**src/rtl/dmem_lsu_if.sv**
```systemverilog
// dmem_lsu_if: request/response and data-memory signals of the load/store unit.
//   Request side : i_req, i_we, i_funct3, i_addr, i_st_data -> o_ready, o_done,
//                  o_err, o_ld_data
//   Memory side  : o_dmem_wren, o_dmem_addr, o_dmem_st_data <- i_dmem_load_data
// Modports: slave = the LSU itself, master = the pipeline/memory side driving it.
interface dmem_lsu_if;
  logic        i_req;
  logic        i_we;
  logic [2:0]  i_funct3;
  logic [31:0] i_addr;
  logic [31:0] i_st_data;
  logic        o_ready;
  logic        o_done;
  logic        o_err;
  logic [31:0] o_ld_data;
  logic        o_dmem_wren;
  logic [31:0] o_dmem_addr;
  logic [31:0] o_dmem_st_data;
  logic [31:0] i_dmem_load_data;

  modport slave (
    input  i_req, i_we, i_funct3, i_addr, i_st_data, i_dmem_load_data,
    output o_ready, o_done, o_err, o_ld_data, o_dmem_wren, o_dmem_addr, o_dmem_st_data
  );

  modport master (
    output i_req, i_we, i_funct3, i_addr, i_st_data, i_dmem_load_data,
    input  o_ready, o_done, o_err, o_ld_data, o_dmem_wren, o_dmem_addr, o_dmem_st_data
  );
endinterface

```
**src/rtl/dmem_lsu.sv**
```systemverilog
// dmem_lsu: RV32I load/store unit in front of a word-addressed data memory
// with a registered read address (read data arrives one cycle after address).
//   i_clk, i_rst : clock, asynchronous active-high reset
//   bus          : dmem_lsu_if.slave -- request handshake and memory port
// One request in flight at a time. Sub-word stores are read-modify-write;
// loads are lane-extracted and sign/zero-extended.
module dmem_lsu #(
  parameter int DMEM_WORDS = 2048
) (
  input  logic      i_clk,
  input  logic      i_rst,
  dmem_lsu_if.slave bus
);

  typedef enum logic [2:0] {IDLE, ERR, WR, RD, LD, RMW_RD, RMW_WR} state_t;

  state_t      state, state_nx;
  logic [2:0]  f3_q;
  logic [1:0]  lane_q;
  logic [31:0] st_q;
  logic [31:0] dmem_addr_q;
  logic        bad;
  logic        accept;

  assign accept = bus.i_req & (state == IDLE);

  // Request legality, evaluated on the live inputs at accept time.
  always_comb begin
    bad = 1'b0;
    if (bus.i_we) begin
      case (bus.i_funct3)
        3'b000:  bad = 1'b0;
        3'b001:  bad = bus.i_addr[0];
        3'b010:  bad = |bus.i_addr[1:0];
        default: bad = 1'b1;
      endcase
    end else begin
      case (bus.i_funct3)
        3'b000, 3'b100: bad = 1'b0;
        3'b001, 3'b101: bad = bus.i_addr[0];
        3'b010:         bad = |bus.i_addr[1:0];
        default:        bad = 1'b1;
      endcase
    end
    if ({2'b00, bus.i_addr[31:2]} >= 32'(DMEM_WORDS)) bad = 1'b1;
  end

  always_ff @(posedge i_clk or posedge i_rst) begin
    if (i_rst) begin
      state       <= IDLE;
      f3_q        <= '0;
      lane_q      <= '0;
      st_q        <= '0;
      dmem_addr_q <= '0;
    end else begin
      state <= state_nx;
      if (accept) begin
        f3_q        <= bus.i_funct3;
        lane_q      <= bus.i_addr[1:0];
        st_q        <= bus.i_st_data;
        dmem_addr_q <= {2'b00, bus.i_addr[31:2]};
      end
    end
  end

  // Lane extraction for loads.
  logic [31:0] rd_b, rd_h, ld_ext;
  assign rd_b = bus.i_dmem_load_data >> {lane_q, 3'b000};
  assign rd_h = bus.i_dmem_load_data >> {lane_q[1], 4'b0000};

  always_comb begin
    case (f3_q)
      3'b000:  ld_ext = {{24{rd_b[7]}}, rd_b[7:0]};
      3'b001:  ld_ext = {{16{rd_h[15]}}, rd_h[15:0]};
      3'b100:  ld_ext = {24'h0, rd_b[7:0]};
      3'b101:  ld_ext = {16'h0, rd_h[15:0]};
      default: ld_ext = bus.i_dmem_load_data;
    endcase
  end

  // Merge store data into the word just read back from memory.
  logic [31:0] mask, ins, merged;
  always_comb begin
    if (f3_q[0]) begin
      mask = 32'h0000_FFFF << {lane_q[1], 4'b0000};
      ins  = {16'h0, st_q[15:0]} << {lane_q[1], 4'b0000};
    end else begin
      mask = 32'h0000_00FF << {lane_q, 3'b000};
      ins  = {24'h0, st_q[7:0]} << {lane_q, 3'b000};
    end
    merged = (bus.i_dmem_load_data & ~mask) | (ins & mask);
  end

  always_comb begin
    state_nx           = state;
    bus.o_ready        = 1'b0;
    bus.o_done         = 1'b0;
    bus.o_err          = 1'b0;
    bus.o_ld_data      = '0;
    bus.o_dmem_wren    = 1'b0;
    bus.o_dmem_st_data = '0;
    case (state)
      IDLE: begin
        bus.o_ready = 1'b1;
        if (bus.i_req) begin
          if (bad)                                state_nx = ERR;
          else if (!bus.i_we)                     state_nx = RD;
          else if (bus.i_funct3 == 3'b010)        state_nx = WR;
          else                                    state_nx = RMW_RD;
        end
      end
      ERR: begin
        bus.o_done = 1'b1;
        bus.o_err  = 1'b1;
        state_nx   = IDLE;
      end
      WR: begin
        bus.o_dmem_wren    = 1'b1;
        bus.o_dmem_st_data = st_q;
        bus.o_done         = 1'b1;
        state_nx           = IDLE;
      end
      RD:     state_nx = LD;
      LD: begin
        bus.o_done    = 1'b1;
        bus.o_ld_data = ld_ext;
        state_nx      = IDLE;
      end
      RMW_RD: state_nx = RMW_WR;
      RMW_WR: begin
        bus.o_dmem_wren    = 1'b1;
        bus.o_dmem_st_data = merged;
        bus.o_done         = 1'b1;
        state_nx           = IDLE;
      end
      default: state_nx = IDLE;
    endcase
  end

  assign bus.o_dmem_addr = dmem_addr_q;

endmodule

```
**src/flat_wrapper.sv**
```systemverilog
// flat-port wrapper written by rule: the top's interface ports become plain ports
module dmem_lsu_flat 
#(
  parameter int DMEM_WORDS = 2048
)
  (i_clk, i_rst, bus_i_req, bus_i_we, bus_i_funct3, bus_i_addr, bus_i_st_data, bus_i_dmem_load_data, bus_o_ready, bus_o_done, bus_o_err, bus_o_ld_data, bus_o_dmem_wren, bus_o_dmem_addr, bus_o_dmem_st_data);
  dmem_lsu_if bus_i ();
  input  logic i_clk;
  input  logic i_rst;
  input wire logic [$bits(bus_i.i_req)-1:0] bus_i_req;
  input wire logic [$bits(bus_i.i_we)-1:0] bus_i_we;
  input wire logic [$bits(bus_i.i_funct3)-1:0] bus_i_funct3;
  input wire logic [$bits(bus_i.i_addr)-1:0] bus_i_addr;
  input wire logic [$bits(bus_i.i_st_data)-1:0] bus_i_st_data;
  input wire logic [$bits(bus_i.i_dmem_load_data)-1:0] bus_i_dmem_load_data;
  output wire logic [$bits(bus_i.o_ready)-1:0] bus_o_ready;
  output wire logic [$bits(bus_i.o_done)-1:0] bus_o_done;
  output wire logic [$bits(bus_i.o_err)-1:0] bus_o_err;
  output wire logic [$bits(bus_i.o_ld_data)-1:0] bus_o_ld_data;
  output wire logic [$bits(bus_i.o_dmem_wren)-1:0] bus_o_dmem_wren;
  output wire logic [$bits(bus_i.o_dmem_addr)-1:0] bus_o_dmem_addr;
  output wire logic [$bits(bus_i.o_dmem_st_data)-1:0] bus_o_dmem_st_data;
  assign bus_i.i_req = bus_i_req;
  assign bus_i.i_we = bus_i_we;
  assign bus_i.i_funct3 = bus_i_funct3;
  assign bus_i.i_addr = bus_i_addr;
  assign bus_i.i_st_data = bus_i_st_data;
  assign bus_i.i_dmem_load_data = bus_i_dmem_load_data;
  assign bus_o_ready = bus_i.o_ready;
  assign bus_o_done = bus_i.o_done;
  assign bus_o_err = bus_i.o_err;
  assign bus_o_ld_data = bus_i.o_ld_data;
  assign bus_o_dmem_wren = bus_i.o_dmem_wren;
  assign bus_o_dmem_addr = bus_i.o_dmem_addr;
  assign bus_o_dmem_st_data = bus_i.o_dmem_st_data;
  dmem_lsu #(.DMEM_WORDS(DMEM_WORDS)) u_core (.i_clk(i_clk), .i_rst(i_rst), .bus(bus_i));
endmodule
```
**config.mk**
```make
export PLATFORM = asap7
export DESIGN_NAME = dmem_lsu_flat
export DESIGN_NICKNAME = d
export VERILOG_FILES = /design/src/rtl/dmem_lsu_if.sv /design/src/rtl/dmem_lsu.sv /design/src/flat_wrapper.sv
export SDC_FILE = /design/constraint.sdc
export NUM_CORES = 1
export LEC_CHECK = 0
export ABC_AREA = 1
export BUFFER_PORTS_ARGS = -buffer_cell BUFx2_ASAP7_75t_R
export CORE_MARGIN = 1
export CORE_UTILIZATION = 56
export CORNER = TC
export DETAILED_ROUTE_END_ITERATION = 10
export PLACE_DENSITY_LB_ADDON = 0.1
export RECOVER_POWER = 50
export SETUP_SLACK_MARGIN = 5.0
export SLEW_MARGIN = 5
export SYNTH_ARGS = -nofsm -noshare
export SYNTH_HDL_FRONTEND = slang
export SYNTH_SLANG_ARGS = --single-unit
```
**constraint.sdc**
```tcl
# times in ps, capacitances in fF
create_clock -name i_clk -period 525 [get_ports i_clk]
set_clock_uncertainty 20 [all_clocks]
set_input_delay 26.25 -clock i_clk [delete_from_list [all_inputs] [get_ports i_clk]]
set_output_delay 26.25 -clock i_clk [all_outputs]
set_load 0.5 [all_outputs]
```
==> reports/qor.csv, run 1 <==
stage,metric,value,unit
global_routing,first_global_vias,6829,
setup_path,required,479,ps
clocking,clockRootBuffer,BUFx4,
timing,rsz0062_at_grt,false,
logic_synthesis,async_flop_share,100,%
logic_synthesis,synth_seq_cells,70,
setup_path,worstPathMaxFanout,27,
clocking,htreeDepth,3,
timing,setup_violations,0,
drt,drtIter0Drc,181,
logic_synthesis,yosys-top-cells-area,"DFFASRHQNx1, AO21x1, AND3x1",
place,post-dp-hpwl,1450,um
power_and_ir_drop,total_leakage_power,76.1,nW
logic_synthesis,synthFlopType,DFFASRHQNx1,
floorplan,pin_count,203,
place,preCtsSetupSlack,148,ps
worst_hold_path,hp-start,bus_i_we,
power_and_ir_drop,pwr-share-comb,38.8,%
logic_synthesis,synth_top_area_share,36.5,%
run,max_cap_violations,0,
floorplan,die_h,13.4,um
floorplan,num_rows,41,
setup_path,reg2reg_slack,164,ps
drt,firstDrtPassIters,4,
timing,drv_slew,46,
timing,fin_hold_ws,2.42,ps
logic_synthesis,synth_cell_types,29,
worst_hold_path,worst_hold_path.endpoint,u_core.state[2]$_DFFE_PP0P_,
place,port_buffers,200,
clocking,cts_tree,done,
drt,ant_nets,0,
clocking,insertion_delay,62,ps
drt,wire_per_inst,1.96,um
floorplan,core_area,126,um2
finish,drive_gt1_share,40.7,%
floorplan,start_util,58.0,%
finish,final_common_cell,BUFx2,
power_and_ir_drop,netSwitchingPower,168,uW
clocking,cts_made_buffers,9,
timing,post-route-period-util,87.1,%
status,outcome,"finished, violations left",
drt,routed_wl,2110,um
clocking,postCtsSetupRepairBufs,0,
global_routing,gr-usage-all-layers,14.2,%
timing,max_freq,2190,MHz
setup_path,crit_arrival,411,ps
timing,finalHoldViolCount,0,
timing,max_slew.worst_pin.slew,387,ps
setup_path,rr_worst_depth,5,
drt,drc_errors,0,
floorplan,dieArea,180,um2
timing,slew_headroom,-20.9,%
logic_synthesis,synthCells,603,
logic_synthesis,yosysWarnings,1,
place,routabilityCongestion,0.621,
clocking,cts_hold_buffers,141,
power_and_ir_drop,p_sw_share,36.3,%
power_and_ir_drop,p_total,463,uW
power_and_ir_drop,p_seq_share,35.1,%
setup_path,crit_path_end_kind,output port,
worst_hold_path,holdPathStages,5,
finish,layout_common_cells,"BUFx2, INVx1, AO21x1",
finish,finalCoreUtilization,81.4,%
status,violations,slew limit,
finish,fin_nets,1091,
power_and_ir_drop,powerDensity,4530,mW/mm2
setup_path,worstReg2RegEnd,u_core.st_q[29]$_DFFE_PP0P_,
clocking,clk_pin_slew,22,ps
timing,layout_setup_ws,67.5,ps
timing,fin_tns_setup,0,ps
floorplan,die_x,13.4,um
setup_path,critPathKind,flop to output port,
logic_synthesis,synth.largest_area_cell,DFFASRHQNx1,
logic_synthesis,synth-seq-area-share,36.5,%
clocking,clock_path_buffers,2,
clocking,cts-resized-gates,0,
setup_path,r2r-start,u_core.state[1]$_DFFE_PP0P_,
worst_hold_path,hold_path.class,primary input to flop,
setup_path,cp-start-kind,flop,
drt,vias_per_cell,6.88,
logic_synthesis,avgSynthCellArea,0.121,um2
power_and_ir_drop,p_int,295,uW
finish,syn2layout_area_growth,40.5,%
drt,vias,7401,
finish,n_antenna_cell,0,
global_routing,grt_pass1_wl,3320,um
power_and_ir_drop,ir_drop,2.06,mV
clocking,clock_sinks,70,
global_routing,grt.overflow.total,0,
timing,min_period,458,ps
global_routing,grt_max_degree,60,
power_and_ir_drop,p_clk_share,26.1,%
logic_synthesis,netlist_area,72.8,um2
==> critical path, cell delays in order (launching register included) <==
cell and delay (ps):
DFFASRHQNx1 80, INVx1 26, AND3x1 95, INVx1 55
AO21x1 33, AO21x1 26, OAI21x1 9, BUFx2 22
==> sequential cells by signal, indices dropped and copies added (netlist names) <==
| register | count |
|---|---|
| u_core.st_q | 32 |
| u_core.lane_q | 2 |
| u_core.bus.o_dmem_addr | 30 |
| u_core.f3_q | 3 |
| u_core.state | 3 |
==> power groups by stage <==
| stage | logic [mW] | registers, mW | clock network (mW) |
|---|---|---|---|
| 2_1_floorplan | 0.123 | 0.163 | 0 |
| 3_3_place_gp | 0.155 | 0.165 | 0 |
| 3_5_place_dp | 0.157 | 0.166 | 0 |
| 4_1_cts | 0.176 | 0.162 | 0.120 |
| 5_1_grt | 0.187 | 0.164 | 0.125 |
| 6_report | 0.180 | 0.163 | 0.121 |
==> per-layer routing <==
metal	global-route usage, %	vias up	wire (um)
M1	-	2720	-
M2	31.3	3842	666
M3	29.3	735	1040
M4	4.50	104	304
M5	4.66	0	97
M6	0	0	0
M7	0	-	0
==> worst max path at each step <==
| stage | slack (ps) | end | startpoint |
|---|---|---|---|
| finish | 67 | bus_o_dmem_st_data[24] | u_core.state[1]$_DFFE_PP0P_ |
| global route | 58 | bus_o_dmem_st_data[24] | u_core.state[1]$_DFFE_PP0P_ |
| CTS | 78 | bus_o_dmem_st_data[24] | u_core.state[1]$_DFFE_PP0P_ |
| detailed placement | 148 | bus_o_dmem_st_data[24] | u_core.state[1]$_DFFE_PP0P_ |
| global placement | 155 | bus_o_dmem_st_data[24] | u_core.state[1]$_DFFE_PP0P_ |
| floorplan | 232 | bus_o_ld_data[1] | u_core.f3_q[0]$_DFFE_PP0P_ |
==> cell families after synthesis <==
logic type,synth area share [%]
AO/OA/AOI/OAI,29.9
buffers and inverters,10.5
other,0.120
AND/OR/NAND/NOR,23.0
flip-flops,36.5
==> cell type report <==
class                   instances  area, um2
clock inverters                 1     0.0875
flip-flops and latches         70       26.5
well taps                      82       2.39
repair buffers                348       25.4
clock buffers                  15       1.85
fillers                       591       23.3
inverters                      96       4.27
multi-input cells             391       38.5
tie cells                      72       3.15
==> synth_stat cells (5+ instances only) <==
master and number:
INVx1 93, AO21x1 86, DFFASRHQNx1 70, AND3x1 66, NAND2x1 64, AOI21x1 43
BUFx2 41, AO32x1 27, OAI21x1 26, NOR2x1 22, AND2x2 14, OA21x2 11
AO22x1 5, OR2x2 5
==> per-stage QoR <==
stage / cells / area, um2
after floorplan: 673 / 75.8
after global placement: 918 / 90.1
after detailed placement: 918 / 90.1
after CTS: 1075 / 102
after global routing: 1075 / 102
final: 1075 / 102
No activity file was read; power rests on OpenSTA's default activity.
==> run 2, diff against run 1 <==
--- a/config.mk
+++ b/config.mk
@@ -8,7 +8,7 @@
 export ABC_AREA = 1
 export BUFFER_PORTS_ARGS = -buffer_cell BUFx2_ASAP7_75t_R
 export CORE_MARGIN = 1
-export CORE_UTILIZATION = 56
+export CORE_UTILIZATION = 50
 export CORNER = TC
 export DETAILED_ROUTE_END_ITERATION = 10
 export PLACE_DENSITY_LB_ADDON = 0.1
==> run 2 against run 1 <==
Net effect:
- the flow still finishes with violations (slew limit)
- combinational power hardly changed
- via count down 0.97%
- critical path depth increased by 1
- sequential power barely moved
- largest power group unchanged
- critical endpoint is now bus_o_ld_data[18]
- sequential share of layout area is 0.066 points lower
==> reports/qor.csv, run 2 (synthesized netlist as in run 1, its figures left out) <==
stage,metric,value,unit,change
floorplan,num_rows,44,,+7.3%
power_and_ir_drop,total_leakage_power,76.3,nW,+0.26%
timing,max_freq,2230,MHz,+2.0%
drt,ant_nets,0,,unchanged
global_routing,first_global_vias,6839,,+0.15%
finish,multi_input_area,38.5,um2,unchanged
setup_path,crit_arrival,402,ps,-9 ps
setup_path,crit_buf_inv,3,,unchanged
finish,fillers,730,,+24%
timing,setup_violations,0,,unchanged
timing,finalHoldViolCount,0,,unchanged
place,post-dp-hpwl,1530,um,+5.6%
clocking,htreeDepth,3,,unchanged
setup_path,crit_path_end_kind,output port,,
timing,min_period,449,ps,-8.84 ps
setup_path,slowest_stage,OAI21x1,,
worst_hold_path,hp-start,bus_i_we,,
floorplan,pin_count,203,,unchanged
timing,max_slew.worst_pin.slew,400,ps,+13.0 ps
place,routabilityCongestion,0.574,,-7.5%
status,violations,slew limit,,
power_and_ir_drop,powerDensity,4510,mW/mm2,-0.39%
setup_path,cp-start-kind,flop,,
timing,rsz0062_at_grt,false,,
setup_path,crit_path_max_incr_delay,77,ps,-17 ps
setup_path,path_cells,"BUFx3, AND2x4, AO21x2, NAND3x1, INVx2, OAI21x1, AOI21x1, BUFx2",,
floorplan,dieArea,198,um2,+10%
clocking,clock_path_buffers,2,,unchanged
setup_path,worstPathMaxFanout,18,,-33%
status,outcome,"finished, violations left",,
power_and_ir_drop,ir_drop,1.43,mV,-30%
global_routing,gr-usage-all-layers,13.2,%,-1.0 points
drt,drtIter0Drc,191,,+5.5%
setup_path,critPathKind,flop to output port,,
floorplan,die_h,14.1,um,+5.0%
finish,drive_gt1_share,40.7,%,+0.060 points
place,port_buffers,200,,unchanged
setup_path,cp-startpoint,u_core.lane_q[1]$_DFFE_PP0P_,,
floorplan,start_util,51.1,%,-6.9 points
timing,fin_tns_setup,0,ps,unchanged
clocking,clk_pin_slew,22,ps,about the same
setup_path,required,479,ps,about the same
timing,drv_slew,49,,+6.5%
drt,firstDrtPassIters,4,,unchanged
setup_path,r2r-start,u_core.state[1]$_DFFE_PP0P_,,
run,max_cap_violations,0,,unchanged
global_routing,grt_max_degree,60,,unchanged
clocking,cts_made_buffers,9,,unchanged
clocking,cts-resized-gates,0,,unchanged
floorplan,core_area,142,um2,+13%
finish,final_common_cell,BUFx2,,
floorplan,die_x,14.1,um,+5.0%
worst_hold_path,hold_path.class,primary input to flop,,
timing,post-route-period-util,85.5,%,-1.7 points
global_routing,grt_pass1_wl,3350,um,+0.87%
finish,largest_reg_flops,32,,unchanged
finish,area.sequential,26.5,um2,unchanged
timing,slew_headroom,-24.9,%,-4.1 points
drt,vias_per_cell,6.77,,-1.6%
finish,fin_nets,1092,,+0.092%
global_routing,grt.overflow.total,0,,unchanged
setup_path,critical-path-top-delay-family,compound AO/OA/AOI/OAI gates,,
drt,drc_errors,0,,unchanged
clocking,insertion_delay,63,ps,about the same
finish,layout_common_cells,"BUFx2, INVx1, AO21x1",,
finish,n_antenna_cell,0,,unchanged
clocking,clockRootBuffer,BUFx4,,
clocking,clock_sinks,70,,unchanged
clocking,cts_hold_buffers,141,,unchanged
drt,routed_wl,2130,um,+0.90%
power_and_ir_drop,p_total,463,uW,-0.14%
drt,wire_per_inst,1.97,um,+0.25%
finish,syn2layout_area_growth,40.9,%,
clocking,cts_tree,done,,
drt,vias,7329,,-0.97%
timing,layout_setup_ws,76.3,ps,+8.84 ps
place,preCtsSetupSlack,150,ps,+1.77 ps
setup_path,reg2reg_slack,169,ps,+4 ps
finish,largest_register,u_core.st_q,,
clocking,postCtsSetupRepairBufs,0,,unchanged
[run 2: metrics by stage]
stage	area, um2	std cells	hold WS, ps	utilization [%]
finish	102	1082	2.44	72.0
floorplan	75.8	673	16.9	-
global route	102	1082	1.13	72.0
detailed placement	90.3	925	33.7	63.4
CTS	103	1082	0.580	72.0
global placement	90.3	925	33.6	63.4
[run 2: worst paths after layout]
kind | endpoint | cells past startpoint
hold / removal | u_core.state[2]$_DFFE_PP0P_ | 5
min in group asynchronous | u_core.bus.o_dmem_addr[8]$_DFFE_PP0P_ | 3
setup reg to reg | u_core.st_q[29]$_DFFE_PP0P_ | 5
max in group asynchronous | u_core.st_q[7]$_DFFE_PP0P_ | 4
hold reg to reg | u_core.bus.o_dmem_addr[8]$_DFFE_PP0P_ | 2
setup / recovery | bus_o_ld_data[18] | 8
[run 2: power breakdown]
part	leakage [nW]	internal [mW]	switching, mW
clock	2.47	0.0654	0.0557
sequential	12.1	0.150	0.0125
combinational	61.8	0.0798	0.0992
total	76.3	0.295	0.167
[run 2: tightest hold or removal path: stages]
cell	delay, ps
BUFx2	15
BUFx2	20
AND3x1	18
AOI21x1	12
AOI21x1	9
[run 2: area by class of cell]
| type | instances | area share [%] |
|---|---|---|
| multi-input cells | 391 | 37.6 |
| flip-flops and latches | 70 | 25.9 |
| repair buffers | 349 | 24.9 |
| inverters | 96 | 4.17 |
| tie cells | 72 | 3.07 |
| well taps | 88 | 2.50 |
| clock buffers | 15 | 1.81 |
| clock inverters | 1 | 0.0853 |
[run 2: routing by layer]
| layer | track usage, % | up-vias | wire, um |
|---|---|---|---|
| M7 | 0 | - | 0 |
| M6 | 0 | 0 | 0 |
| M5 | 3.86 | 0 | 91 |
| M4 | 4.43 | 105 | 291 |
| M3 | 26.7 | 672 | 1030 |
| M2 | 29.6 | 3830 | 721 |
| M1 | - | 2722 | - |
==> run 3, diff against run 2 <==
--- a/config.mk
+++ b/config.mk
@@ -13,6 +13,7 @@
 export DETAILED_ROUTE_END_ITERATION = 10
 export PLACE_DENSITY_LB_ADDON = 0.1
 export RECOVER_POWER = 50
+export REMOVE_ABC_BUFFERS = 1
 export SETUP_SLACK_MARGIN = 5.0
 export SLEW_MARGIN = 5
 export SYNTH_ARGS = -nofsm -noshare
==> run 3 against run 2 <==
Net effect:
- the flow still finishes with violations (slew limit)
- wire length rose by 5.5%
- sequential cell count unchanged
- non-clock buffer count rose by 11
- fmax fell by 9.9%
- die area did not move
==> reports/qor.csv, run 3 (synthesized netlist as in run 1, its figures left out) <==
stage,metric,value,unit,change
finish,finalCoreUtilization,72.5,%,+0.53 points
global_routing,grt.overflow.total,0,,unchanged
place,port_buffers,200,,unchanged
finish,largest_reg_flops,32,,unchanged
clocking,clk_pin_slew,25,ps,+3 ps
setup_path,cp-start-kind,flop,,
floorplan,num_rows,44,,unchanged
drt,vias_per_cell,6.93,,+2.4%
global_routing,grt_pass1_wl,3460,um,+3.3%
status,outcome,"finished, violations left",,
timing,drv_slew,46,,-6.1%
drt,drtIter0Drc,189,,-1.0%
worst_hold_path,hold_path.class,primary input to flop,,
finish,layout_common_cells,"BUFx2, INVx1, AO21x1",,
place,routabilityCongestion,0.606,,+5.5%
power_and_ir_drop,p_sw_share,38.6,%,+2.4 points
clocking,clock_sinks,70,,unchanged
drt,wire_per_inst,2.06,um,+4.4%
timing,max_freq,2010,MHz,-9.9%
timing,slew_headroom,-21.5,%,+3.5 points
global_routing,grt_max_degree,71,,+18%
finish,drive_gt1_share,41.5,%,+0.75 points
floorplan,dieArea,198,um2,unchanged
power_and_ir_drop,p_int,284,uW,-3.7%
run,max_cap_violations,0,,unchanged
clocking,clockRootBuffer,BUFx4,,
setup_path,crit_path_end_kind,output port,,
power_and_ir_drop,total_leakage_power,77.0,nW,+0.88%
floorplan,start_util,51.1,%,unchanged
finish,syn2layout_area_growth,41.9,%,
clocking,cts-resized-gates,0,,unchanged
clocking,postCtsSetupRepairBufs,0,,unchanged
clocking,clock_path_buffers,2,,unchanged
clocking,insertion_delay,64,ps,about the same
drt,ant_nets,0,,unchanged
global_routing,gr-usage-all-layers,13.8,%,+0.57 points
power_and_ir_drop,p_clk_share,25.3,%,-0.9 points
clocking,cts_made_buffers,9,,unchanged
power_and_ir_drop,powerDensity,4490,mW/mm2,-0.62%
floorplan,core_area,142,um2,unchanged
timing,fin_tns_setup,0,ps,unchanged
drt,firstDrtPassIters,4,,unchanged
power_and_ir_drop,ir_drop,1.30,mV,-8.8%
floorplan,die_x,14.1,um,unchanged
timing,post-route-period-util,94.9,%,+9.4 points
place,post-dp-hpwl,1530,um,-0.16%
drt,drc_errors,0,,unchanged
finish,n_antenna_cell,0,,unchanged
finish,largest_register,u_core.st_q,,
floorplan,die_h,14.1,um,unchanged
power_and_ir_drop,netSwitchingPower,179,uW,+6.8%
status,violations,slew limit,,
global_routing,first_global_vias,7081,,+3.5%
power_and_ir_drop,pwr-share-comb,39.6,%,+0.9 points
timing,rsz0062_at_grt,false,,
setup_path,required,479,ps,about the same
setup_path,crit_arrival,452,ps,+49 ps
setup_path,worstPathMaxFanout,22,,+4
setup_path,critPathKind,flop to output port,,
timing,setup_violations,0,,unchanged
clocking,htreeDepth,3,,unchanged
clocking,cts_tree,done,,
finish,final_common_cell,BUFx2,,
drt,routed_wl,2250,um,+5.5%
floorplan,pin_count,203,,unchanged
timing,finalHoldViolCount,0,,unchanged
timing,min_period,498,ps,+49.4 ps
drt,vias,7578,,+3.4%
timing,max_slew.worst_pin.slew,389,ps,-11.1 ps
finish,fin_nets,1103,,+1.0%
power_and_ir_drop,p_seq_share,35.1,%,about the same
[run 3: changes by cell type in the layout (fill, tap and decap cells not counted), sizes merged]
| cell | before | now |
|---|---|---|
| BUF | 364 | 371 |
| INV | 97 | 101 |
[run 3: worst max-delay path: stages (launching register included)]
cell and delay (ps):
DFFASRHQNx1 58, BUFx3 40, INVx3 44, NOR2x2 35, NOR2x1 71, INVx1 51
AO21x1 32, AO22x1 27, BUFx2 22
[run 3: area by class of cell]
cell class	count	area [um2]
Multi-Input combinational cell	391	38.5
Sequential cell	70	26.5
Clock inverter	5	0.481
Tie cell	72	3.15
Timing Repair Buffer	360	26.4
Tap cell	88	2.57
Clock buffer	11	1.33
Inverter	96	4.29
Fill cell	790	39.2
[run 3: final timing paths]
kind,slack [ps],depth (start not counted),to,start
setup / recovery,27,8,bus_o_dmem_st_data[17],u_core.f3_q[0]$_DFFE_PP0P_
hold reg to reg,49,2,u_core.st_q[18]$_DFFE_PP0P_,u_core.st_q[18]$_DFFE_PP0P_
setup reg to reg,97,5,u_core.st_q[27]$_DFFE_PP0P_,u_core.state[1]$_DFFE_PP0P_
min in group asynchronous,59,3,u_core.bus.o_dmem_addr[7]$_DFFE_PP0P_,i_rst
max in group asynchronous,243,4,u_core.st_q[8]$_DFFE_PP0P_,i_rst
hold / removal,0.6,3,u_core.st_q[16]$_DFFE_PP0P_,bus_i_req
[run 3: power by group through the flow]
stage | Clock (mW) | Combinational (mW) | Sequential [mW]
floorplan | 0 | 0.111 | 0.167
global placement | 0 | 0.157 | 0.165
detailed placement | 0 | 0.159 | 0.166
CTS | 0.118 | 0.180 | 0.162
global route | 0.122 | 0.191 | 0.163
finish | 0.117 | 0.184 | 0.162
[run 3: what timing repair did]
action	in CTS	in global routing
endpoints found under the setup margin	0	0
hold endpoints to repair	114	0
hold buffers	151	0
[run 3: per-stage QoR]
step	area [um2]	total power [mW]	worst slack, ps	instances	hold WS, ps
floorplan	72.5	0.279	-101	629	16.9
global placement	90.6	0.323	115	926	33.5
detailed placement	90.6	0.324	107	926	33.5
CTS	103	0.460	33.5	1093	0.0615
global route	103	0.476	12.1	1093	-0.771
finish	103	0.463	26.9	1093	0.642
[run 3: metal layers]
layer,track usage [%],wire length [um],vias to the layer above
M7,0,0,-
M6,0,0,0
M5,4.71,110,0
M4,4.76,359,130
M3,28.3,1080,733
M2,29.5,702,3971
M1,-,-,2744
